The PDK used here is IHP SG13G2 with a modified .lib file: the timing, capacitance and power values were changed, while the .lef, .gds and wire RC files are unchanged. All results below are for the modified .lib, and differ from what the original PDK gives.

## config.mk

```make
export PLATFORM = ihp-sg13g2
export DESIGN_NAME = led_mode_controller
export DESIGN_NICKNAME = d
export VERILOG_FILES = /design/src/rtl/led_ctrl_pkg.sv /design/src/rtl/button_debounce.sv /design/src/rtl/led_mode_controller.sv
export SDC_FILE = /design/constraint.sdc
export NUM_CORES = 1
export LEC_CHECK = 0
export BUFFER_PORTS_ARGS = -buffer_cell sg13g2_buf_4
export CORE_ASPECT_RATIO = 0.5
export CORE_MARGIN = 30
export CORE_UTILIZATION = 41
export CTS_BUF_LIST = sg13g2_buf_16
export CTS_CLUSTER_DIAMETER = 30
export DETAILED_ROUTE_END_ITERATION = 12
export GPL_TIMING_DRIVEN = 0
export LIB_FILES = /design/modified/sg13g2_stdcell_typ_1p20V_25C.lib
export PLACE_DENSITY_LB_ADDON = 0.3
export SYNTH_ARGS = -nofsm -noshare
export SYNTH_HDL_FRONTEND = slang
export SYNTH_SLANG_ARGS = --single-unit
```

## constraint.sdc

```tcl
create_clock -name clock -period 1.21 [get_ports clock]
set_input_delay 0.0605 -clock clock [delete_from_list [all_inputs] [get_ports clock]]
set_output_delay 0.0605 -clock clock [all_outputs]
set_load 0.1 [all_outputs]
```

## src/rtl/led_ctrl_pkg.sv

```systemverilog
// led_ctrl_pkg: mode encodings and LED drive constants shared by the front-panel controller
package led_ctrl_pkg;
  typedef enum logic [1:0] {
    MODE_COUNT  = 2'd0,
    MODE_SCAN   = 2'd1,
    MODE_BLINK  = 2'd2,
    MODE_FREEZE = 2'd3
  } mode_t;
  localparam logic [7:0] LED_ALL_OFF = 8'hFF;
  localparam logic [7:0] LED_ALL_ON  = 8'h00;
endpackage

```

## src/rtl/button_debounce.sv

```systemverilog
// button_debounce: syncs and debounces pushbutton, pulses press_evt once per debounced rise seen after a real low (clock, reset, pushbutton -> press_evt)
module button_debounce #(
  parameter int DEBOUNCE_CYCLES = 1_330_000
) (
  input  logic clock,
  input  logic reset,
  input  logic pushbutton,
  output logic press_evt
);
  localparam int CW = $clog2(DEBOUNCE_CYCLES);
  logic [1:0] sync_ff, sync_vld;
  logic btn_sync, btn_db, db_q, armed;
  logic [CW-1:0] stable_cnt;
  assign btn_sync = sync_ff[1];
  assign press_evt = btn_db & ~db_q & armed;
  always_ff @(posedge clock) begin
    if (reset) begin
      sync_ff <= '0;
      sync_vld <= '0;
      btn_db <= 1'b0;
      db_q <= 1'b0;
      armed <= 1'b0;
      stable_cnt <= '0;
    end else begin
      sync_ff <= {sync_ff[0], pushbutton};
      sync_vld <= {sync_vld[0], 1'b1};
      db_q <= btn_db;
      armed <= armed | (sync_vld[1] & ~btn_sync);
      if (btn_sync == btn_db) stable_cnt <= '0;
      else if (stable_cnt == CW'(DEBOUNCE_CYCLES - 1)) begin
        btn_db <= btn_sync;
        stable_cnt <= '0;
      end else stable_cnt <= stable_cnt + 1'b1;
    end
  end
endmodule

```

## src/rtl/led_mode_controller.sv

```systemverilog
// led_mode_controller: four-mode LED bank controller (clock, reset, pushbutton, count_byte -> counter_enable, leds active-low)
module led_mode_controller
  import led_ctrl_pkg::*;
#(
  parameter int DEBOUNCE_CYCLES = 1_330_000,
  parameter int TICK_DIV = 16_625_000
) (
  input  logic       clock,
  input  logic       reset,
  input  logic       pushbutton,
  input  logic [7:0] count_byte,
  output logic       counter_enable,
  output logic [7:0] leds
);
  localparam int PW = $clog2(TICK_DIV);
  mode_t mode;
  logic press_evt, tick, scan_up, blink_ph;
  logic [PW-1:0] presc;
  logic [2:0] scan_pos;
  logic [7:0] pattern;
  button_debounce #(.DEBOUNCE_CYCLES(DEBOUNCE_CYCLES)) u_debounce (
    .clock(clock),
    .reset(reset),
    .pushbutton(pushbutton),
    .press_evt(press_evt)
  );
  assign tick = presc == PW'(TICK_DIV - 1);
  always_comb
    pattern = (mode == MODE_SCAN) ? ~(8'd1 << scan_pos) :
              (mode == MODE_BLINK) ? (blink_ph ? LED_ALL_ON : LED_ALL_OFF) : count_byte;
  always_ff @(posedge clock) begin
    if (reset) begin
      mode <= MODE_COUNT;
      presc <= '0;
      scan_pos <= '0;
      scan_up <= 1'b1;
      blink_ph <= 1'b0;
      leds <= LED_ALL_OFF;
      counter_enable <= 1'b0;
    end else begin
      leds <= pattern;
      counter_enable <= mode != MODE_FREEZE;
      if (press_evt) begin
        mode <= mode_t'(mode + 2'd1);
        presc <= '0;
        scan_pos <= '0;
        scan_up <= 1'b1;
        blink_ph <= 1'b0;
      end else begin
        presc <= tick ? '0 : presc + 1'b1;
        if (tick && mode == MODE_SCAN) begin
          scan_pos <= scan_up ? scan_pos + 3'd1 : scan_pos - 3'd1;
          if (scan_up && scan_pos == 3'd6) scan_up <= 1'b0;
          if (!scan_up && scan_pos == 3'd1) scan_up <= 1'b1;
        end
        if (tick && mode == MODE_BLINK) blink_ph <= ~blink_ph;
      end
    end
  end
endmodule

```

## ihp-sg13g2_excerpts/config.mk

```make
# Excerpt of ihp-sg13g2/config.mk
# A value set with ?= is a default, which the design's own settings replace.
export DONT_USE_CELLS += \
sg13g2_lgcp_1 \
sg13g2_sighold \
sg13g2_slgcp_1 \
sg13g2_dfrbp_2
export IO_PLACER_V ?= Metal2
export IO_PLACER_H ?= Metal3
export MIN_ROUTING_LAYER    ?= Metal2
export MAX_ROUTING_LAYER    ?= Metal5
```

## ihp-sg13g2_excerpts/tech.lef

```lef
# Excerpt of ihp-sg13g2/lef/sg13g2_tech.lef
LAYER Metal2
  TYPE ROUTING ;
  DIRECTION VERTICAL ;
  PITCH 0.48 ;
  WIDTH 0.20 ;
END Metal2
LAYER Metal3
  TYPE ROUTING ;
  DIRECTION HORIZONTAL ;
  PITCH 0.42 ;
  WIDTH 0.20 ;
END Metal3
LAYER Metal4
  TYPE ROUTING ;
  DIRECTION VERTICAL ;
  PITCH 0.48 ;
  WIDTH 0.20 ;
END Metal4
LAYER Metal5
  TYPE ROUTING ;
  DIRECTION HORIZONTAL ;
  PITCH 0.42 ;
  WIDTH 0.20 ;
END Metal5
# Excerpt of ihp-sg13g2/lef/sg13g2_stdcell.lef
SITE CoreSite
  CLASS CORE ;
  SIZE 0.48 BY 3.78 ;
END CoreSite
```

## ihp-sg13g2_excerpts/setRC.tcl

```tcl
# Excerpt of ihp-sg13g2/setRC.tcl
# Resistance in kohm and capacitance in pF, per um of wire. Final timing uses extracted values instead.
set_layer_rc -layer Metal2 -resistance 2.53519E-03 -capacitance 1.69121E-04
set_layer_rc -layer Metal3 -resistance 1.54329E-03 -capacitance 1.82832E-04
set_layer_rc -layer Metal4 -resistance 6.31424E-04 -capacitance 1.66454E-04
set_layer_rc -layer Metal5 -resistance 6.84051E-04 -capacitance 8.57431E-05
set_wire_rc -signal -resistance 2.07259E-03 -capacitance 1.73072E-04
set_wire_rc -clock -resistance 2.48603E-03 -capacitance 1.44812E-04
```

## ihp-sg13g2_excerpts/modified/cells.lib

```liberty
/* modified .lib: these are not the original PDK's values */
/* Excerpt of the modified library that the flow read. Cells: for some kinds of gate, the type with
   the most instances after synthesis of run 1. Some cells of the worst setup path after synthesis
   of run 1 are included. Delay tables are given for some arcs of that path, cut to the rows and
   columns near its slews and loads. Where several tables fit an arc's edges, the slowest sets its
   delay; tables that set no delay on this path are left out. The other tables are samples, cut to
   their first index points. Everything else is left out. */
/* /design/modified/sg13g2_stdcell_typ_1p20V_25C.lib (modified) */
library (sg13g2_stdcell_typ_1p20V_25C) {
  delay_model : table_lookup;
  capacitive_load_unit (1,pf);
  leakage_power_unit : "1pW";
  time_unit : "1ns";
  voltage_unit : "1V";
  nom_voltage : 1.2;
  power_lut_template (POWER_7x7ds1) {
    variable_1 : input_transition_time;
    variable_2 : total_output_net_capacitance;
  }
  lu_table_template (TIMING_DELAY_7x7ds1) {
    variable_1 : input_net_transition;
    variable_2 : total_output_net_capacitance;
  }
  power_lut_template (passive_POWER_7x1ds1) {
    variable_1 : input_transition_time;
  }
  cell (sg13g2_a22oi_1) {
    area : 10.8486;
    cell_leakage_power : 166.638;
    pin (Y) {
      direction : "output";
      function : "!((A1*A2)+(B1*B2))";
      timing () {
        related_pin : "A1";
        timing_sense : negative_unate;
        timing_type : combinational;
        cell_rise (TIMING_DELAY_7x7ds1) {
          index_1 ("0.0186, 0.0966, 0.174");
          index_2 ("0.001, 0.0234, 0.039");
          values ( \
            "0.0730017, 0.250493, 0.37225", \
            "0.110738, 0.295456, 0.417717", \
            "0.133178, 0.332882, 0.456237" \
          );
        }
      }
    }
    pin (A1) {
      direction : "input";
      capacitance : 0.00310361;
    }
    pin (A2) {
      direction : "input";
      capacitance : 0.00309569;
    }
    pin (B1) {
      direction : "input";
      capacitance : 0.00303787;
    }
    pin (B2) {
      direction : "input";
      capacitance : 0.00301539;
    }
  }
  cell (sg13g2_and2_1) {
    area : 9.072;
    cell_leakage_power : 295.862;
    pin (X) {
      direction : "output";
      function : "(A*B)";
      timing () {
        related_pin : "A";
        timing_sense : positive_unate;
        timing_type : combinational;
        cell_rise (TIMING_DELAY_7x7ds1) {
          index_1 ("0.0186, 0.0966, 0.174");
          index_2 ("0.001, 0.0234");
          values ( \
            "0.0716013, 0.145889", \
            "0.106366, 0.181705", \
            "0.12918, 0.205411" \
          );
        }
      }
    }
    pin (A) {
      direction : "input";
      capacitance : 0.00193235;
    }
    pin (B) {
      direction : "input";
      capacitance : 0.00192745;
    }
  }
  cell (sg13g2_buf_1) {
    area : 7.2576;
    cell_leakage_power : 228.356;
    pin (X) {
      direction : "output";
      function : "A";
      timing () {
        related_pin : "A";
        timing_sense : positive_unate;
        timing_type : combinational;
        cell_rise (TIMING_DELAY_7x7ds1) {
          index_1 ("0.0186, 0.0966");
          index_2 ("0.001, 0.0234, 0.039");
          values ( \
            "0.0482099, 0.111856, 0.154124", \
            "0.0804851, 0.144751, 0.187089" \
          );
        }
      }
    }
    pin (A) {
      direction : "input";
      capacitance : 0.00162964;
    }
  }
  cell (sg13g2_dfrbpq_1) {
    area : 48.9888;
    cell_leakage_power : 1153.77;
    pin (Q) {
      direction : "output";
      function : "IQ";
      timing () {
        related_pin : "CLK";
        timing_sense : non_unate;
        timing_type : rising_edge;
        cell_rise (TIMING_DELAY_7x7ds1) {
          index_1 ("0.0186, 0.0966");
          index_2 ("0.001, 0.0234, 0.039");
          values ( \
            "0.156312, 0.221556, 0.264872", \
            "0.193883, 0.259702, 0.303134" \
          );
        }
      }
    }
    pin (CLK) {
      direction : "input";
      capacitance : 0.00218805;
      internal_power () {
        rise_power (passive_POWER_7x1ds1) {
          index_1 ("0.0186, 0.0966, 0.174");
          values ( \
            "0.0125934, 0.012153, 0.0121831" \
          );
        }
      }
    }
    pin (D) {
      direction : "input";
      capacitance : 0.0011215;
    }
    pin (RESET_B) {
      direction : "input";
      capacitance : 0.00401846;
    }
    ff (IQ,IQN) {
      clear : "RESET_B'";
      clocked_on : "CLK";
      next_state : "D";
    }
  }
  cell (sg13g2_inv_1) {
    area : 5.4432;
    cell_leakage_power : 101.435;
    pin (Y) {
      direction : "output";
      function : "!(A)";
      timing () {
        related_pin : "A";
        timing_sense : negative_unate;
        timing_type : combinational;
        cell_rise (TIMING_DELAY_7x7ds1) {
          index_1 ("0.0186, 0.0966");
          index_2 ("0.001, 0.0234, 0.039");
          values ( \
            "0.0326979, 0.134986, 0.203738", \
            "0.0633351, 0.202533, 0.274024" \
          );
        }
      }
    }
    pin (A) {
      direction : "input";
      capacitance : 0.00194987;
    }
  }
  cell (sg13g2_mux2_1) {
    area : 18.144;
    cell_leakage_power : 364.582;
    pin (X) {
      direction : "output";
      function : "(!S*A0)+(S*A1)";
      timing () {
        related_pin : "A0";
        timing_sense : positive_unate;
        timing_type : combinational;
        cell_rise (TIMING_DELAY_7x7ds1) {
          index_1 ("0.0186, 0.0966");
          index_2 ("0.001, 0.0234, 0.039");
          values ( \
            "0.0964255, 0.182619, 0.236797", \
            "0.13977, 0.226369, 0.280665" \
          );
        }
      }
    }
    pin (A0) {
      direction : "input";
      capacitance : 0.00208541;
    }
    pin (A1) {
      direction : "input";
      capacitance : 0.00216346;
    }
    pin (S) {
      direction : "input";
      capacitance : 0.00378773;
    }
  }
  cell (sg13g2_nand2_1) {
    area : 7.2576;
    cell_leakage_power : 196.614;
    pin (Y) {
      direction : "output";
      function : "!(A*B)";
    }
    pin (A) {
      direction : "input";
      capacitance : 0.00242418;
    }
    pin (B) {
      direction : "input";
      capacitance : 0.00250162;
    }
  }
  cell (sg13g2_nand4_1) {
    area : 10.8864;
    pin (Y) {
      direction : "output";
      function : "!(A*B*C*D)";
      timing () {
        related_pin : "D";
        timing_sense : negative_unate;
        timing_type : combinational;
        cell_fall (TIMING_DELAY_7x7ds1) {
          index_1 ("0.174, 0.3294, 0.6408, 1.263");
          index_2 ("0.001, 0.0234");
          values ( \
            "0.13915, 0.34478", \
            "0.167739, 0.389417", \
            "0.206397, 0.464615", \
            "0.251595, 0.584697" \
          );
        }
      }
    }
    pin (A) {
      direction : "input";
      capacitance : 0.00241167;
    }
    pin (B) {
      direction : "input";
      capacitance : 0.00252869;
    }
    pin (C) {
      direction : "input";
      capacitance : 0.00254442;
    }
    pin (D) {
      direction : "input";
      capacitance : 0.00251945;
    }
  }
  cell (sg13g2_nor2_1) {
    area : 7.2576;
    cell_leakage_power : 194.041;
    pin (Y) {
      direction : "output";
      function : "!(A+B)";
      internal_power () {
        related_pin : "B";
        rise_power (POWER_7x7ds1) {
          index_1 ("0.0186, 0.0966");
          index_2 ("0.001, 0.0234, 0.039");
          values ( \
            "0.00315613, 0.00374646, 0.00375", \
            "0.00303827, 0.00338857, 0.00343876" \
          );
        }
      }
    }
    pin (A) {
      direction : "input";
      capacitance : 0.00270621;
    }
    pin (B) {
      direction : "input";
      capacitance : 0.00259796;
    }
  }
  cell (sg13g2_nor2_2) {
    area : 10.8864;
    pin (Y) {
      direction : "output";
      function : "!(A+B)";
      timing () {
        related_pin : "B";
        timing_sense : negative_unate;
        timing_type : combinational;
        cell_rise (TIMING_DELAY_7x7ds1) {
          index_1 ("0.0186, 0.0966");
          index_2 ("0.001, 0.0234, 0.039");
          values ( \
            "0.0385155, 0.123153, 0.179769", \
            "0.0639653, 0.16522, 0.223107" \
          );
        }
      }
    }
    pin (A) {
      direction : "input";
      capacitance : 0.00516495;
    }
    pin (B) {
      direction : "input";
      capacitance : 0.00498784;
    }
  }
  cell (sg13g2_o21ai_1) {
    area : 9.072;
    cell_leakage_power : 165.898;
    pin (Y) {
      direction : "output";
      function : "!((A1+A2)*B1)";
      timing () {
        related_pin : "A1";
        timing_sense : negative_unate;
        timing_type : combinational;
        cell_rise (TIMING_DELAY_7x7ds1) {
          index_1 ("0.0186, 0.0966, 0.174");
          index_2 ("0.001, 0.0234, 0.039");
          values ( \
            "0.0661731, 0.221391, 0.327674", \
            "0.0943948, 0.253472, 0.360035", \
            "0.112745, 0.280927, 0.387881" \
          );
        }
      }
    }
    pin (A1) {
      direction : "input";
      capacitance : 0.00236009;
    }
    pin (A2) {
      direction : "input";
      capacitance : 0.00233842;
    }
    pin (B1) {
      direction : "input";
      capacitance : 0.00224674;
    }
  }
  cell (sg13g2_or4_1) {
    area : 14.5152;
    cell_leakage_power : 271.799;
    pin (X) {
      direction : "output";
      function : "(A+B+C+D)";
      timing () {
        related_pin : "A";
        timing_sense : positive_unate;
        timing_type : combinational;
        cell_rise (TIMING_DELAY_7x7ds1) {
          index_1 ("0.0186, 0.0966, 0.174");
          index_2 ("0.001, 0.0234, 0.039");
          values ( \
            "0.099974, 0.203043, 0.268436", \
            "0.163732, 0.266575, 0.331991", \
            "0.207791, 0.312461, 0.377638" \
          );
        }
      }
    }
    pin (A) {
      direction : "input";
      capacitance : 0.00199264;
    }
    pin (B) {
      direction : "input";
      capacitance : 0.00192281;
    }
    pin (C) {
      direction : "input";
      capacitance : 0.00189758;
    }
    pin (D) {
      direction : "input";
      capacitance : 0.00183436;
    }
  }
  cell (sg13g2_tiehi) {
    area : 7.2576;
    cell_leakage_power : 112.648;
    pin (L_HI) {
      direction : "output";
      function : "1";
    }
  }
  cell (sg13g2_xor2_1) {
    area : 14.5152;
    cell_leakage_power : 353;
    pin (X) {
      direction : "output";
      function : "(A^B)";
      timing () {
        related_pin : "B";
        timing_sense : positive_unate;
        timing_type : combinational;
        when : "!A";
        cell_fall (TIMING_DELAY_7x7ds1) {
          index_1 ("0.0966, 0.174");
          index_2 ("0.001, 0.0234");
          values ( \
            "0.150319, 0.233876", \
            "0.1788, 0.26446" \
          );
        }
      }
      internal_power () {
        related_pin : "B";
        rise_power (POWER_7x7ds1) {
          index_1 ("0.0186, 0.0966");
          index_2 ("0.001, 0.0234, 0.039");
          values ( \
            "0.0107612, 0.0101272, 0.00979935", \
            "0.00970591, 0.00962184, 0.00941004" \
          );
        }
      }
    }
    pin (A) {
      direction : "input";
      capacitance : 0.00568782;
    }
    pin (B) {
      direction : "input";
      capacitance : 0.00508425;
    }
  }
}
```

The following results are with the modified .lib, not the original.
== Word-level counts from Yosys, hierarchy flattened ==
Index checks and enable logic that the tools add are counted.
Word-level totals
  input bits: 11
  output and inout port bits: 9
  bits in registers: 68
  logic and storage cells: 55
Cells by class
  mux-type cells: 7
  add/sub/neg operators: 5
  eq/ne operators: 8
  shifts and indexed selects: 1
  reductions and logical operators: 11
  bitwise gates (word level): 9
Operators by type and width (count)
  24-bit by 1-bit adder with 24-bit output (second input constant): 1
  24-bit == test (second input constant): 1
  8-bit 2-to-1 mux: 3
  21-bit by 1-bit adder with 21-bit output (second input constant): 1
  21-bit == test (second input constant): 1
  8-bit inverter: 1
  1-bit by 3-bit left shift with 8-bit output (first input constant): 1
  3-bit OR reduction: 2
  1-bit logical AND: 4
  1-bit inverter: 4
  2-bit AND reduction: 2
  3-bit by 1-bit adder with 3-bit output (second input constant): 1
  1-bit bitwise AND: 3
  3-bit by 1-bit == test with 1-bit output (second input constant): 1
  3-bit == test (second input constant): 1
  1-bit 2-to-1 mux: 3
  3-bit 2-to-1 mux: 1
  3-bit by 1-bit subtractor with 3-bit output (second input constant): 1
  2-bit by 1-bit adder with 2-bit output (second input constant): 1
  2-bit by 1-bit == test with 1-bit output (second input constant): 1
  2-bit == test (second input constant): 1
  2-bit inequality test (second input constant): 1
  2-bit nonzero test: 1
  2-bit OR reduction: 1
  other kinds (3): 3

== Logic depth before layout (Yosys ltp) ==
Gate-level depths: netlist of run 1.
  depth after elaboration: 4
  depth in mapped cells: 7
  gate-level depth less buffers: 5

== Hierarchy ==
Synthesis of run 1 repeated with hierarchy kept, for this count alone.
Unflattened totals
  cell total of the unflattened synthesis: 358
  area, all modules: 6283.2 um^2
By module, submodules not included
  led_mode_controller: area each 3846.4 um^2, sequential area each 1959.6 um^2, cells each 225, times used 1
  button_debounce: area each 2436.7 um^2, sequential area each 1371.7 um^2, cells each 133, times used 1

== Worst setup path after synthesis of run 1 ==
OpenSTA, ideal clock, no wires.
  path type: reg2reg
  start point: reg presc[8]
  end point: reg presc[18]
  library setup time: 0.124 ns
  slack: -0.110 ns
  cell stages (with the launch flop): 6
  period minus slack after synthesis: 1.320 ns
  buffers on the path: 0
  data arrival time: 1.196 ns
  cells stage by stage: dfrbpq_1 nand4_1 nor4_2 nand4_1 xor2_1 nor2_2
Between the ends
  cells in the longest elaborated chain, start to end: 2
  elaborated cells between the ends (all ways): 3
  classes of those cells: 1 x add/sub; 1 x eq/ne; 1 x reduce/logical
Ends and longest elaborated chain
  start, declared: RTL line led_mode_controller.sv:18  | logic [PW-1:0] presc;
  start signal, assigned: RTL line led_mode_controller.sv:50  | presc <= tick ? '0 : presc + 1'b1;
  branches (longest 2 deep; another with 24-bit by 1-bit adder with 24-bit output)
Parallel ways; which one is timed is not known.
A chain may end at the register's enable or synchronous reset.

== Final worst setup path of run 1 ==
  start point: reg presc[8]
  end point: reg scan_pos[1]
Between the ends
  cells in the longest elaborated chain, start to end: 2
Ends and longest elaborated chain
  24-bit == test: RTL line led_mode_controller.sv:27  | assign tick = presc == PW'(TICK_DIV - 1);
  1-bit logical AND: RTL line led_mode_controller.sv:51  | if (tick && mode == MODE_SCAN) begin
  end signal, assigned: RTL line led_mode_controller.sv:52  | scan_pos <= scan_up ? scan_pos + 3'd1 : scan_pos - 3'd1;
  end, declared: RTL line led_mode_controller.sv:19  | logic [2:0] scan_pos;
No other way between the ends.

== Use of the excerpt's cells after synthesis of run 1 ==
Instances and area
  dfrbpq_1: count 68, area 3331.2 um^2
  nor2_1: count 63, area 457.2 um^2
  nand2_1: count 30, area 217.7 um^2
  xor2_1: count 29, area 420.9 um^2
  nand4_1: count 20, area 217.7 um^2
  inv_1: count 17, area 92.5 um^2
  a22oi_1: count 16, area 173.6 um^2
  buf_1: count 15, area 108.9 um^2
  and2_1: count 8, area 72.6 um^2
  o21ai_1: count 3, area 27.2 um^2
  or4_1: count 2, area 29.0 um^2
  nor2_2: count 2, area 21.8 um^2
  mux2_1: count 1, area 18.1 um^2
  tiehi: count 1, area 7.3 um^2
  types not in the excerpt (12): count 70, area 805.6 um^2
  all cells: count 345, area 6001.4 um^2

== Worst setup path after synthesis of run 1, arc by arc ==
OpenSTA, ideal clock, no wires.
Start of the path
  path type: reg2reg
  clock arrival at the launching flip-flop: 0.0000 ns
Arcs
  dfrbpq_1: pins CLK -> Q, edge in and out rise -> rise, slew at the input 0.0000 ns, fanout 4, load 0.0131 pF, cell delay 0.1826 ns
  nand4_1: pins C -> Y, edge in and out rise -> fall, slew at the input 0.0638 ns, fanout 3, load 0.0106 pF, cell delay 0.1885 ns
  nor4_2: pins A -> Y, edge in and out fall -> rise, slew at the input 0.1712 ns, fanout 9, load 0.0259 pF, cell delay 0.3771 ns
  nand4_1: pins D -> Y, edge in and out rise -> fall, slew at the input 0.3449 ns, fanout 1, load 0.0050 pF, cell delay 0.2096 ns
  xor2_1: pins B -> X, edge in and out fall -> fall, slew at the input 0.1253 ns, fanout 1, load 0.0049 pF, cell delay 0.1754 ns
  nor2_2: pins B -> Y, edge in and out fall -> rise, slew at the input 0.0897 ns, fanout 1, load 0.0011 pF, cell delay 0.0622 ns
At the end point
  data arrival time: 1.1955 ns
  required time: 1.0858 ns
  slack: -0.1098 ns

The following results are with the modified .lib, not the original.
==> results of run 1 <==
==> power breakdown <==
group | total, uW | internal, uW | switching, uW
clock network | 3690 | 3020 | 674
logic | 245 | 120 | 125
registers | 3500 | 3490 | 8.51
==> layout make-up <==
cell class	instances	area share
Timing Repair Buffer	93	0.117
Inverter	17	0.0107
Clock inverter	15	0.00948
Sequential cell	68	0.391
Clock buffer	17	0.0896
Buffer	14	0.0200
Tie cell	68	0.0573
Multi-Input combinational cell	243	0.304
==> cells in the mapped netlist (3+ instances only) <==
cell / instances
dfrbpq_1: 68
nor2b_1: 6
nand2b_1: 6
inv_1: 17
xnor2_1: 19
nor4_1: 7
nand3b_1: 3
nor3_1: 4
buf_1: 15
xor2_1: 29
nand4_1: 20
a21oi_1: 5
nor2_1: 63
o21ai_1: 3
a22oi_1: 16
and4_1: 3
and2_1: 8
nand3_1: 13
nand2_1: 30
==> kinds of logic after synthesis <==
group / Yosys count / synth area share
flops: 68 / 0.555
simple gates: 170 / 0.246
other cells: 1 / 0.00121
mux: 1 / 0.00302
buf+inv: 33 / 0.0375
compound gates: 24 / 0.0410
xor+xnor: 48 / 0.116
==> state kept, by name, indices dropped and copies added (netlist names) <==
| name | cells |
|---|---|
| blink_ph | 1 |
| counter_enable | 1 |
| leds | 8 |
| mode | 2 |
| presc | 24 |
| scan_pos | 3 |
| scan_up | 1 |
| u_debounce.armed | 1 |
| u_debounce.btn_db | 1 |
| u_debounce.db_q | 1 |
| u_debounce.stable_cnt | 21 |
| u_debounce.sync_ff | 2 |
| u_debounce.sync_vld | 2 |
==> per-layer routing <==
metal,vias to the layer above,GRT usage
Metal5,-,0
Metal1,1509,-
Metal3,63,0.0577
Metal2,1201,0.115
Metal4,0,0
==> per-stage QoR <==
| step | worst slack [ns] | std cells | area (um^2) |
|---|---|---|---|
| finish | -0.116 | 535 | 8610 |
| global route | -0.196 | 535 | 8610 |
| CTS | -0.0600 | 511 | 8150 |
| detailed placement | -0.326 | 439 | 6850 |
| global placement | -0.330 | 431 | 6790 |
| floorplan | -0.0895 | 412 | 6520 |
==> path summary, 6_finish.rpt <==
path,from,endpoint,slack [ns]
setup reg to reg,presc[8],scan_pos[1],-0.12
setup / recovery,presc[8],scan_pos[1],-0.12
hold reg to reg,u_debounce.sync_ff[0],u_debounce.sync_ff[1],0.27
hold / removal,pushbutton,u_debounce.sync_ff[0],0.05
==> repair_timing <==
item / 4_1_cts / 5_1_grt
setup endpoints to repair: 49 / 50
gates resized for setup: 41 / 48
pin swaps: 24 / 43
setup buffers: 42 / 30
==> worst reg2reg max path, delay by kind of cell, from the launching register on <==
family | cells | stage delay [ns]
flip-flops | 1 | 0.19
AO/OA/AOI/OAI | 1 | 0.07
buffers and inverters | 3 | 0.32
AND/OR/NAND/NOR | 4 | 0.61
==> run_summary.xml, run 1 <==
<?xml version="1.0" encoding="UTF-8"?>
<metrics>
  <group name="placement">
    <metric name="port_buffers" unit="">19</metric>
    <metric name="place.gp.congestion" unit="">0.453</metric>
    <metric name="detailed_place_hpwl" unit="um">6500</metric>
  </group>
  <group name="outcome">
    <metric name="failed_checks" unit="">fanout limit, setup timing</metric>
    <metric name="run_status" unit="">complete, but fails checks</metric>
  </group>
  <group name="floorplanning">
    <metric name="placeableCoreArea" unit="um^2">14200</metric>
    <metric name="die-area" unit="um^2">33600</metric>
    <metric name="initial_utilization" unit="">0.424</metric>
    <metric name="std_cell_rows" unit="">22</metric>
    <metric name="ioPinCount" unit="">20</metric>
    <metric name="die_w" unit="um">231</metric>
    <metric name="die_height" unit="um">146</metric>
    <metric name="count_of_inserted_tapcells" unit="">0</metric>
  </group>
  <group name="setup_path">
    <metric name="critical_path_depth" unit="">8</metric>
    <metric name="worst-endpoint-required" unit="ns">1.25</metric>
    <metric name="ff2ff_path_depth" unit="">8</metric>
    <metric name="max_stage_delay_cell_worst_path" unit="">or4_1</metric>
    <metric name="critPathBufInv" unit="">3</metric>
    <metric name="crit_arrival" unit="ns">1.37</metric>
    <metric name="crit_path_max_incr_delay" unit="ns">0.27</metric>
    <metric name="critical-path-top-delay-family" unit="">simple AND/OR/NAND/NOR gates</metric>
    <metric name="timing_worst_setup_path_type" unit="">flip-flop to flip-flop</metric>
    <metric name="worst_setup_path_start_kind" unit="">flip-flop</metric>
    <metric name="cp_max_fo" unit="">5</metric>
    <metric name="cp-end-kind" unit="">flip-flop</metric>
    <metric name="path_cells" unit="">nand4_1, buf_2, buf_1, nor2_2, nand4_1, buf_2, or4_1, o21ai_1</metric>
  </group>
  <group name="logic_synthesis">
    <metric name="netlist-cell-type-count" unit="">26</metric>
    <metric name="synthDominantAreaCellType" unit="">dfrbpq_1</metric>
    <metric name="synthCells" unit="">345</metric>
    <metric name="syn-mean-instance-area" unit="um^2">17.4</metric>
    <metric name="ys_top_cells_by_area" unit="">dfrbpq_1 (56%), nor2_1 (7.6%), xor2_1 (7.0%), xnor2_1 (4.6%), nand2_1 (3.6%)</metric>
    <metric name="synth.top_cell.area_share" unit="">0.555</metric>
    <metric name="synth_seq_cells" unit="">68</metric>
    <metric name="synth_sequential_area_ratio" unit="">0.555</metric>
    <metric name="yosysWarningCount" unit="">1</metric>
    <metric name="dominantRegCellSynth" unit="">dfrbpq_1</metric>
    <metric name="syn_area" unit="um^2">6000</metric>
  </group>
  <group name="grt">
    <metric name="grt_start_max_net_pins" unit="">17</metric>
    <metric name="grt_pass1_wl" unit="um">16200</metric>
    <metric name="grt_total_usage" unit="">0.0414</metric>
    <metric name="grt_remaining_overflow" unit="">0</metric>
    <metric name="first_global_vias" unit="">2703</metric>
    <metric name="antenna_found_initial" unit="">0</metric>
  </group>
  <group name="route">
    <metric name="drt_pass1_iterations" unit="">4</metric>
    <metric name="metal2_length" unit="um">6650</metric>
    <metric name="detailedRoute.firstIterationViolations" unit="">136</metric>
    <metric name="post_drt_wl_per_cell" unit="um">19.8</metric>
    <metric name="vias_per_cell" unit="">5.18</metric>
    <metric name="wl_metal4" unit="um">247</metric>
    <metric name="routed_wire_length" unit="um">10600</metric>
    <metric name="antenna_left" unit="">0</metric>
    <metric name="highest-signal-layer" unit="">Metal4</metric>
    <metric name="metal3_wirelength" unit="um">3680</metric>
    <metric name="vias" unit="">2773</metric>
    <metric name="drc" unit="">0</metric>
  </group>
  <group name="timing">
    <metric name="unrepaired_setup_endpoints_after_global_routing" unit="">true</metric>
    <metric name="fin_worst_hold_slack" unit="ns">0.0474</metric>
    <metric name="drv_slew" unit="">0</metric>
    <metric name="max_freq" unit="MHz">754</metric>
    <metric name="post_route_setup_tns" unit="ns">-0.935</metric>
    <metric name="pins_over_their_fanout_limit" unit="">1</metric>
    <metric name="post-route-period-util" unit="">1.10</metric>
    <metric name="clock-skew-final" unit="ns">0.00433</metric>
    <metric name="hold_viol" unit="">0</metric>
    <metric name="fin_crit" unit="ns">1.33</metric>
    <metric name="slew_headroom" unit="">0.825</metric>
    <metric name="final_worst_setup_slack" unit="ns">-0.116</metric>
    <metric name="worstMarginPinSlew" unit="ns">0.438</metric>
    <metric name="timing.final.setup_violations" unit="">14</metric>
  </group>
  <group name="finish">
    <metric name="fillers" unit="">719</metric>
    <metric name="layout.area.seq" unit="um^2">3370</metric>
    <metric name="multi_input_comb_area" unit="um^2">2620</metric>
    <metric name="leading_cell_types_in_the_layout_fill_and_taps_excluded" unit="">tiehi (68), buf_1 (61), dfrbpq_1 (47), nor2_1 (45), inv_1 (32)</metric>
    <metric name="final_nets" unit="">533</metric>
    <metric name="layout.core_utilization" unit="">0.608</metric>
    <metric name="final_layout_size_suffix_gt1_frac" unit="">0.230</metric>
    <metric name="area_growth_syn_to_layout" unit="%">43.4</metric>
    <metric name="n_antenna_cell" unit="">0</metric>
    <metric name="layout_commonest_cell" unit="">tiehi</metric>
  </group>
  <group name="clocking">
    <metric name="clk_root_buffer_cell" unit="">buf_16</metric>
    <metric name="h_tree_lvl_count" unit="">4</metric>
    <metric name="number_of_hold_buffers_added_after_cts" unit="">0</metric>
    <metric name="cts_tree" unit="">done</metric>
    <metric name="cts-buffers-inserted" unit="">17</metric>
    <metric name="reg_clk_slew_reported_paths" unit="ns">0.02</metric>
    <metric name="cts_num_sinks" unit="">68</metric>
    <metric name="cts.path.max_buffers" unit="">2</metric>
    <metric name="worstSkewPairLatency" unit="ns">0.18</metric>
  </group>
  <group name="run">
    <metric name="timing.max_cap.violations" unit="">0</metric>
  </group>
  <group name="worst_hold_path">
    <metric name="hold_depth" unit="">2</metric>
    <metric name="min-delay-path-class" unit="">input port to flip-flop</metric>
  </group>
  <group name="pwr">
    <metric name="leakagePower" unit="uW">0.808</metric>
    <metric name="power" unit="uW">7440</metric>
    <metric name="max-vdd-ir-drop" unit="mV">11.2</metric>
    <metric name="power_density" unit="nW/um^2">864</metric>
  </group>
</metrics>
Power figures use the tool's default switching activity.
==> inputs of run 2 (changes only) <==
--- a/config.mk
+++ b/config.mk
@@ -6,7 +6,7 @@
 export NUM_CORES = 1
 export LEC_CHECK = 0
 export BUFFER_PORTS_ARGS = -buffer_cell sg13g2_buf_4
-export CORE_ASPECT_RATIO = 0.5
+export CORE_ASPECT_RATIO = 0.9
 export CORE_MARGIN = 30
 export CORE_UTILIZATION = 41
 export CTS_BUF_LIST = sg13g2_buf_16
@@ -14,6 +14,7 @@
 export DETAILED_ROUTE_END_ITERATION = 12
 export GPL_TIMING_DRIVEN = 0
 export LIB_FILES = /design/modified/sg13g2_stdcell_typ_1p20V_25C.lib
+export MAX_ROUTING_LAYER = Metal4
 export PLACE_DENSITY_LB_ADDON = 0.3
 export SYNTH_ARGS = -nofsm -noshare
 export SYNTH_HDL_FRONTEND = slang
The following results are with the modified .lib, not the original.
==> run_summary.xml, run 2 (synthesis results as in run 1) <==
<?xml version="1.0" encoding="UTF-8"?>
<metrics>
  <group name="worst_hold_path">
    <metric name="min-delay-path-class" unit="">input port to flip-flop</metric>
  </group>
  <group name="floorplanning">
    <metric name="count_of_inserted_tapcells" unit="">0</metric>
    <metric name="die_w" unit="um">188</metric>
    <metric name="ioPinCount" unit="">20</metric>
    <metric name="die-area" unit="um^2">32800</metric>
    <metric name="placeableCoreArea" unit="um^2">14400</metric>
    <metric name="die_height" unit="um">175</metric>
    <metric name="initial_utilization" unit="">0.416</metric>
    <metric name="std_cell_rows" unit="">30</metric>
  </group>
  <group name="setup_path">
    <metric name="crit_top_cell" unit="">nand4_1</metric>
    <metric name="path_cells" unit="">nand4_1, nor4_2, nand4_1, buf_2, or4_1, o21ai_1</metric>
    <metric name="max_stage_delay_cell_worst_path" unit="">or4_1</metric>
    <metric name="crit_arrival" unit="ns">1.38</metric>
    <metric name="worst_setup_path_start_kind" unit="">flip-flop</metric>
    <metric name="cp_max_fo" unit="">4</metric>
    <metric name="worst-endpoint-required" unit="ns">1.26</metric>
    <metric name="crit_path_max_incr_delay" unit="ns">0.29</metric>
    <metric name="cp-end-kind" unit="">flip-flop</metric>
    <metric name="timing_worst_setup_path_type" unit="">flip-flop to flip-flop</metric>
  </group>
  <group name="finish">
    <metric name="final_layout_size_suffix_gt1_frac" unit="">0.231</metric>
    <metric name="final_nets" unit="">526</metric>
    <metric name="n_antenna_cell" unit="">0</metric>
    <metric name="fillers" unit="">720</metric>
    <metric name="area_growth_syn_to_layout" unit="%">42.5</metric>
    <metric name="post_route_design_area" unit="um^2">8550</metric>
    <metric name="top_register" unit="">presc</metric>
    <metric name="largest_registers" unit="">presc (24), u_debounce.stable_cnt (21), leds (8)</metric>
    <metric name="leading_cell_types_in_the_layout_fill_and_taps_excluded" unit="">tiehi (68), nor2_1 (52), buf_1 (49), dfrbpq_1 (44), inv_1 (32)</metric>
    <metric name="max_reg_flops" unit="">24</metric>
    <metric name="stdcell_count" unit="">528</metric>
    <metric name="layout_commonest_cell" unit="">tiehi</metric>
  </group>
  <group name="route">
    <metric name="drt_pass1_iterations" unit="">4</metric>
    <metric name="vias" unit="">2674</metric>
    <metric name="routed_wire_length" unit="um">10100</metric>
    <metric name="metal2_length" unit="um">5990</metric>
    <metric name="metal3_wirelength" unit="um">3850</metric>
    <metric name="vias_per_cell" unit="">5.06</metric>
    <metric name="post_drt_wl_per_cell" unit="um">19.1</metric>
    <metric name="detailedRoute.firstIterationViolations" unit="">121</metric>
    <metric name="antenna_left" unit="">0</metric>
    <metric name="wl_metal4" unit="um">259</metric>
    <metric name="drc" unit="">0</metric>
  </group>
  <group name="timing">
    <metric name="slew_headroom" unit="">0.841</metric>
    <metric name="fin_crit" unit="ns">1.33</metric>
    <metric name="drv_slew" unit="">0</metric>
    <metric name="post_route_setup_tns" unit="ns">-1.07</metric>
    <metric name="hold_viol" unit="">0</metric>
    <metric name="timing.final.setup_violations" unit="">28</metric>
    <metric name="clock-skew-final" unit="ns">0.00474</metric>
    <metric name="max_freq" unit="MHz">752</metric>
    <metric name="unrepaired_setup_endpoints_after_global_routing" unit="">true</metric>
    <metric name="post-route-period-util" unit="">1.10</metric>
    <metric name="pins_over_their_fanout_limit" unit="">1</metric>
    <metric name="final_worst_setup_slack" unit="ns">-0.120</metric>
    <metric name="worstMarginPinSlew" unit="ns">0.398</metric>
  </group>
  <group name="placement">
    <metric name="post_dp_cell_area" unit="um^2">6850</metric>
    <metric name="port_buffers" unit="">19</metric>
    <metric name="post_placement_setup_slack" unit="ns">-0.297</metric>
    <metric name="place.detailed.instances" unit="">439</metric>
    <metric name="detailed_place_hpwl" unit="um">6540</metric>
    <metric name="place.gp.congestion" unit="">0.585</metric>
  </group>
  <group name="clocking">
    <metric name="cts-buffers-inserted" unit="">17</metric>
    <metric name="cts.path.max_buffers" unit="">2</metric>
    <metric name="clk_root_buffer_cell" unit="">buf_16</metric>
    <metric name="cts_num_sinks" unit="">68</metric>
    <metric name="worstSkewPairLatency" unit="ns">0.18</metric>
    <metric name="number_of_hold_buffers_added_after_cts" unit="">0</metric>
    <metric name="cts_tree" unit="">done</metric>
    <metric name="h_tree_lvl_count" unit="">4</metric>
    <metric name="reg_clk_slew_reported_paths" unit="ns">0.02</metric>
  </group>
  <group name="grt">
    <metric name="grt_pass1_wl" unit="um">15500</metric>
    <metric name="grt_start_max_net_pins" unit="">17</metric>
    <metric name="grt_total_usage" unit="">0.0568</metric>
    <metric name="first_global_vias" unit="">2629</metric>
    <metric name="grt_remaining_overflow" unit="">0</metric>
    <metric name="antenna_found_initial" unit="">0</metric>
  </group>
  <group name="pwr">
    <metric name="power_density" unit="nW/um^2">866</metric>
    <metric name="leakagePower" unit="uW">0.856</metric>
    <metric name="power" unit="uW">7410</metric>
    <metric name="max-vdd-ir-drop" unit="mV">20.5</metric>
  </group>
  <group name="run">
    <metric name="timing.max_cap.violations" unit="">0</metric>
  </group>
  <group name="outcome">
    <metric name="failed_checks" unit="">fanout limit, setup timing</metric>
    <metric name="run_status" unit="">complete, but fails checks</metric>
  </group>
</metrics>
[run 2: routing by layer]
metal   vias to the layer above  part of all wire  GRT usage
Metal4                        0             0.026          0
Metal3                       49              0.38     0.0612
Metal5                        -                 0          -
Metal1                     1493                 -          -
Metal2                     1132              0.59      0.108
[run 2: area by class of cell]
cell class	count	area, um^2	area share
clock buffers	17	771	0.0902
inverters	17	92.5	0.0108
clock inverters	15	81.6	0.00955
repair buffers	86	1000	0.117
tie cells	68	494	0.0577
flip-flops and latches	68	3370	0.395
plain buffers	14	158	0.0185
multi-input cells	243	2580	0.302
[run 2: through the flow]
stage | util | hold WS [ns]
floorplan | - | 0.141
detailed placement | 0.475 | 0.243
global placement | 0.471 | 0.236
CTS | 0.562 | 0.0502
global route | 0.593 | 0.0514
finish | 0.593 | 0.0604
[run 2: path summary, 6_finish.rpt]
check / start / endpoint / slack, ns / depth (start not counted)
worst min register to register: u_debounce.sync_ff[0] / u_debounce.sync_ff[1] / 0.27 / 1
worst min-delay path: pushbutton / u_debounce.sync_ff[0] / 0.06 / 2
worst max-delay path: presc[0] / scan_pos[2] / -0.12 / 6
worst max register to register: presc[0] / scan_pos[2] / -0.12 / 6
[run 2: report_power, final]
group | total (uW) | internal [uW] | switching, uW
logic | 232 | 112 | 120
registers | 3500 | 3490 | 8.44
clock network | 3680 | 3020 | 660
total | 7410 | 6620 | 789
[run 2: timing repair]
item / 4_1_cts / 5_1_grt
gates resized for setup: 38 / 52
setup buffers: 34 / 28
pin swaps: 24 / 41
endpoints found under the setup margin: 50 / 45
cloned: 0 / 0
[run 2: critical path: cells and delay by family, from the launching register on]
family / cells / cell delay [ns]
AOI/OAI and AO/OA: 1 / 0.05
buffers and inverters: 1 / 0.12
DFF: 1 / 0.19
and+or+nand+nor: 4 / 0.84
==> inputs of run 3 (changes only) <==
--- a/config.mk
+++ b/config.mk
@@ -5,7 +5,9 @@
 export SDC_FILE = /design/constraint.sdc
 export NUM_CORES = 1
 export LEC_CHECK = 0
+export ABC_AREA = 1
 export BUFFER_PORTS_ARGS = -buffer_cell sg13g2_buf_4
+export CAP_MARGIN = 25
 export CORE_ASPECT_RATIO = 0.9
 export CORE_MARGIN = 30
 export CORE_UTILIZATION = 41
The following results are with the modified .lib, not the original.
==> run_summary.xml, run 3 <==
<?xml version="1.0" encoding="UTF-8"?>
<metrics>
  <group name="grt">
    <metric name="grt_total_usage" unit="">0.0754</metric>
    <metric name="first_global_vias" unit="">3263</metric>
    <metric name="grt_remaining_overflow" unit="">0</metric>
    <metric name="grt_pass1_wl" unit="um">20400</metric>
    <metric name="antenna_found_initial" unit="">0</metric>
    <metric name="grt_start_max_net_pins" unit="">17</metric>
  </group>
  <group name="route">
    <metric name="post_drt_wl_per_cell" unit="um">20.3</metric>
    <metric name="vias_per_cell" unit="">5.27</metric>
    <metric name="antenna_left" unit="">0</metric>
    <metric name="drc" unit="">0</metric>
    <metric name="detailedRoute.firstIterationViolations" unit="">174</metric>
    <metric name="vias" unit="">3149</metric>
    <metric name="drt_pass1_iterations" unit="">4</metric>
    <metric name="routed_wire_length" unit="um">12100</metric>
  </group>
  <group name="logic_synthesis">
    <metric name="synth.top_cells.by_count" unit="">dfrbpq_1 (68), inv_1 (58), nand2_1 (50), nor2_1 (44), o21ai_1 (36)</metric>
    <metric name="netlist-cell-type-count" unit="">25</metric>
    <metric name="synth.most_common_cell" unit="">dfrbpq_1</metric>
    <metric name="synthDominantAreaCellType" unit="">dfrbpq_1</metric>
    <metric name="synth.mux.area_fraction" unit="">0</metric>
    <metric name="yosysWarningCount" unit="">1</metric>
    <metric name="synth_sequential_area_ratio" unit="">0.567</metric>
    <metric name="synthCells" unit="">377</metric>
    <metric name="synth.top_cell.area_share" unit="">0.567</metric>
    <metric name="xor_xnor_share_of_the_synthesized_area" unit="">0.00494</metric>
    <metric name="synth_seq_cells" unit="">68</metric>
    <metric name="syn-mean-instance-area" unit="um^2">15.6</metric>
    <metric name="ys_top_cells_by_area" unit="">dfrbpq_1 (57%), nand2_1 (6.2%), o21ai_1 (5.6%), nor2_1 (5.4%), inv_1 (5.4%)</metric>
    <metric name="syn_area" unit="um^2">5870</metric>
    <metric name="synth_compound_area_frac" unit="">0.0825</metric>
    <metric name="dominantRegCellSynth" unit="">dfrbpq_1</metric>
    <metric name="synth_simple_gate_area_frac" unit="">0.280</metric>
    <metric name="synth_comb_area_leader" unit="">simple AND/OR/NAND/NOR gates</metric>
  </group>
  <group name="pwr">
    <metric name="share_seq_of_total_power" unit="">0.472</metric>
    <metric name="combinationalPowerShare" unit="">0.031</metric>
    <metric name="max-vdd-ir-drop" unit="mV">17.2</metric>
    <metric name="p_int" unit="uW">6600</metric>
    <metric name="power_density" unit="nW/um^2">825</metric>
    <metric name="leakagePower" unit="uW">0.739</metric>
    <metric name="power_frac_clock" unit="">0.497</metric>
    <metric name="switchingPower" unit="uW">806</metric>
    <metric name="power.switching_fraction" unit="">0.109</metric>
  </group>
  <group name="setup_path">
    <metric name="crit_path_max_incr_delay" unit="ns">0.18</metric>
    <metric name="worst-endpoint-required" unit="ns">1.27</metric>
    <metric name="path_cells" unit="">nand3_1, buf_2, nor3_2, nand4_1, buf_1, nor2b_2, nand4_1, nor2b_2, nand4_1, nor2b_2, buf_2, buf_2, nand2_2, nand2_2, and3_1</metric>
    <metric name="cp_max_fo" unit="">2</metric>
    <metric name="crit_arrival" unit="ns">1.89</metric>
    <metric name="cp-end-kind" unit="">flip-flop</metric>
    <metric name="worst_setup_path_start_kind" unit="">flip-flop</metric>
    <metric name="critPathBufInv" unit="">4</metric>
    <metric name="timing_worst_setup_path_type" unit="">flip-flop to flip-flop</metric>
    <metric name="max_stage_delay_cell_worst_path" unit="">dfrbpq_1</metric>
    <metric name="critical_path_depth" unit="">15</metric>
    <metric name="critical-path-top-delay-family" unit="">simple AND/OR/NAND/NOR gates</metric>
    <metric name="ff2ff_path_depth" unit="">15</metric>
  </group>
  <group name="timing">
    <metric name="hold_viol" unit="">0</metric>
    <metric name="clock-skew-final" unit="ns">0.0178</metric>
    <metric name="unrepaired_setup_endpoints_after_global_routing" unit="">true</metric>
    <metric name="post-route-period-util" unit="">1.51</metric>
    <metric name="slew_headroom" unit="">0.900</metric>
    <metric name="pins_over_their_fanout_limit" unit="">1</metric>
    <metric name="worstMarginPinSlew" unit="ns">0.251</metric>
    <metric name="drv_slew" unit="">0</metric>
    <metric name="fin_worst_hold_slack" unit="ns">0.0437</metric>
    <metric name="final_worst_setup_slack" unit="ns">-0.615</metric>
    <metric name="max_freq" unit="MHz">548</metric>
    <metric name="fin_crit" unit="ns">1.82</metric>
    <metric name="timing.final.setup_violations" unit="">48</metric>
  </group>
  <group name="finish">
    <metric name="layout.area.seq" unit="um^2">3350</metric>
    <metric name="max_reg_flops" unit="">24</metric>
    <metric name="area_growth_syn_to_layout" unit="%">52.9</metric>
    <metric name="final_layout_size_suffix_gt1_frac" unit="">0.318</metric>
    <metric name="top_register" unit="">presc</metric>
    <metric name="leading_cell_types_in_the_layout_fill_and_taps_excluded" unit="">buf_1 (68), tiehi (68), dfrbpq_1 (57), inv_1 (50), o21ai_1 (36)</metric>
    <metric name="stdcell_count" unit="">598</metric>
    <metric name="final_nets" unit="">599</metric>
    <metric name="layout.core_utilization" unit="">0.651</metric>
    <metric name="n_antenna_cell" unit="">0</metric>
    <metric name="post_route_design_area" unit="um^2">8980</metric>
    <metric name="multi_input_comb_area" unit="um^2">2450</metric>
    <metric name="fillers" unit="">656</metric>
    <metric name="largest_registers" unit="">presc (24), u_debounce.stable_cnt (21), leds (8)</metric>
  </group>
  <group name="clocking">
    <metric name="clk_root_buffer_cell" unit="">buf_16</metric>
    <metric name="h_tree_lvl_count" unit="">4</metric>
    <metric name="worstSkewPairLatency" unit="ns">0.19</metric>
    <metric name="cts_tree" unit="">done</metric>
    <metric name="cts-buffers-inserted" unit="">17</metric>
    <metric name="cts_num_sinks" unit="">68</metric>
    <metric name="reg_clk_slew_reported_paths" unit="ns">0.02</metric>
    <metric name="cts.path.max_buffers" unit="">2</metric>
  </group>
  <group name="placement">
    <metric name="place.gp.congestion" unit="">0.597</metric>
    <metric name="port_buffers" unit="">18</metric>
    <metric name="post_dp_cell_area" unit="um^2">6720</metric>
    <metric name="post_placement_setup_slack" unit="ns">-0.891</metric>
    <metric name="place.detailed.instances" unit="">468</metric>
    <metric name="detailed_place_hpwl" unit="um">6560</metric>
  </group>
  <group name="floorplanning">
    <metric name="initial_utilization" unit="">0.426</metric>
    <metric name="placeableCoreArea" unit="um^2">13800</metric>
    <metric name="die_w" unit="um">186</metric>
    <metric name="ioPinCount" unit="">20</metric>
    <metric name="die_height" unit="um">174</metric>
    <metric name="die-area" unit="um^2">32300</metric>
    <metric name="std_cell_rows" unit="">29</metric>
    <metric name="count_of_inserted_tapcells" unit="">0</metric>
  </group>
  <group name="worst_hold_path">
    <metric name="hold_depth" unit="">2</metric>
    <metric name="min-delay-path-class" unit="">input port to flip-flop</metric>
  </group>
  <group name="outcome">
    <metric name="failed_checks" unit="">fanout limit, setup timing</metric>
    <metric name="run_status" unit="">complete, but fails checks</metric>
  </group>
  <group name="run">
    <metric name="timing.max_cap.violations" unit="">0</metric>
  </group>
</metrics>
[run 3: cell count changes after synthesis, moves of 7 or more]
cell and change:
a21oi_1 +11, a22oi_1 -16, and2_1 -7, buf_1 -10, inv_1 +41, nand2_1 +20
nor2_1 -19, nor3_1 +17, o21ai_1 +33, xnor2_1 -17, xor2_1 -29
[run 3: power by group through the flow]
stage / Clock [uW] / Combinational (uW) / Sequential (uW)
floorplan: 0 / 59.2 / 3560
global placement: 0 / 172 / 3510
detailed placement: 0 / 176 / 3510
CTS: 3700 / 210 / 3490
global route: 3820 / 253 / 3490
finish: 3680 / 232 / 3490
[run 3: logic make-up after synthesis]
family                 after synthesis
XOR/XNOR                             2
flip-flops                          68
other                                1
buffers and inverters               65
AO/OA/AOI/OAI                       53
AND/OR/NAND/NOR                    188
[run 3: final timing paths]
kind	endpoint	slack, ns	start
worst max register to register	u_debounce.stable_cnt[19]	-0.61	u_debounce.stable_cnt[2]
worst max-delay path	u_debounce.stable_cnt[19]	-0.61	u_debounce.stable_cnt[2]
worst min register to register	u_debounce.sync_vld[1]	0.26	u_debounce.sync_vld[0]
worst min-delay path	u_debounce.sync_ff[0]	0.04	pushbutton
[run 3: repair_timing]
| item | CTS | global route |
|---|---|---|
| resized for setup | 70 | 85 |
| hold buffers | 0 | 0 |
| endpoints found under the setup margin | 50 | 60 |
| pin swaps | 41 | 50 |
| setup buffers | 190 | 45 |
[run 3: final cells by class]
| type | instances | share of cell area |
|---|---|---|
| Clock inverter | 12 | 0.00728 |
| Tie cell | 68 | 0.0550 |
| Sequential cell | 68 | 0.373 |
| Buffer | 5 | 0.00627 |
| Multi-Input combinational cell | 243 | 0.272 |
| Inverter | 60 | 0.0477 |
| Timing Repair Buffer | 125 | 0.152 |
| Clock buffer | 17 | 0.0859 |
[run 3: metrics by stage]
step	total power [uW]	TNS (ns)
after CTS	7400	-15.87
final	7400	-13.52
after global routing	7560	-19.45
after global placement	3680	-17.67
after floorplan	3620	-7.45
after detailed placement	3690	-20.97
[run 3: worst reg2reg max path: cells and delay by family, from the launching register on]
family	cells	stage delay (ns)
simple gates	11	1.13
buf+inv	4	0.39
flops	1	0.18
[run 3: routing by layer]
layer	track usage	routed length (um)
Metal2	0.154	7060
Metal3	0.0714	4520
Metal4	0.00227	543
Metal5	-	0
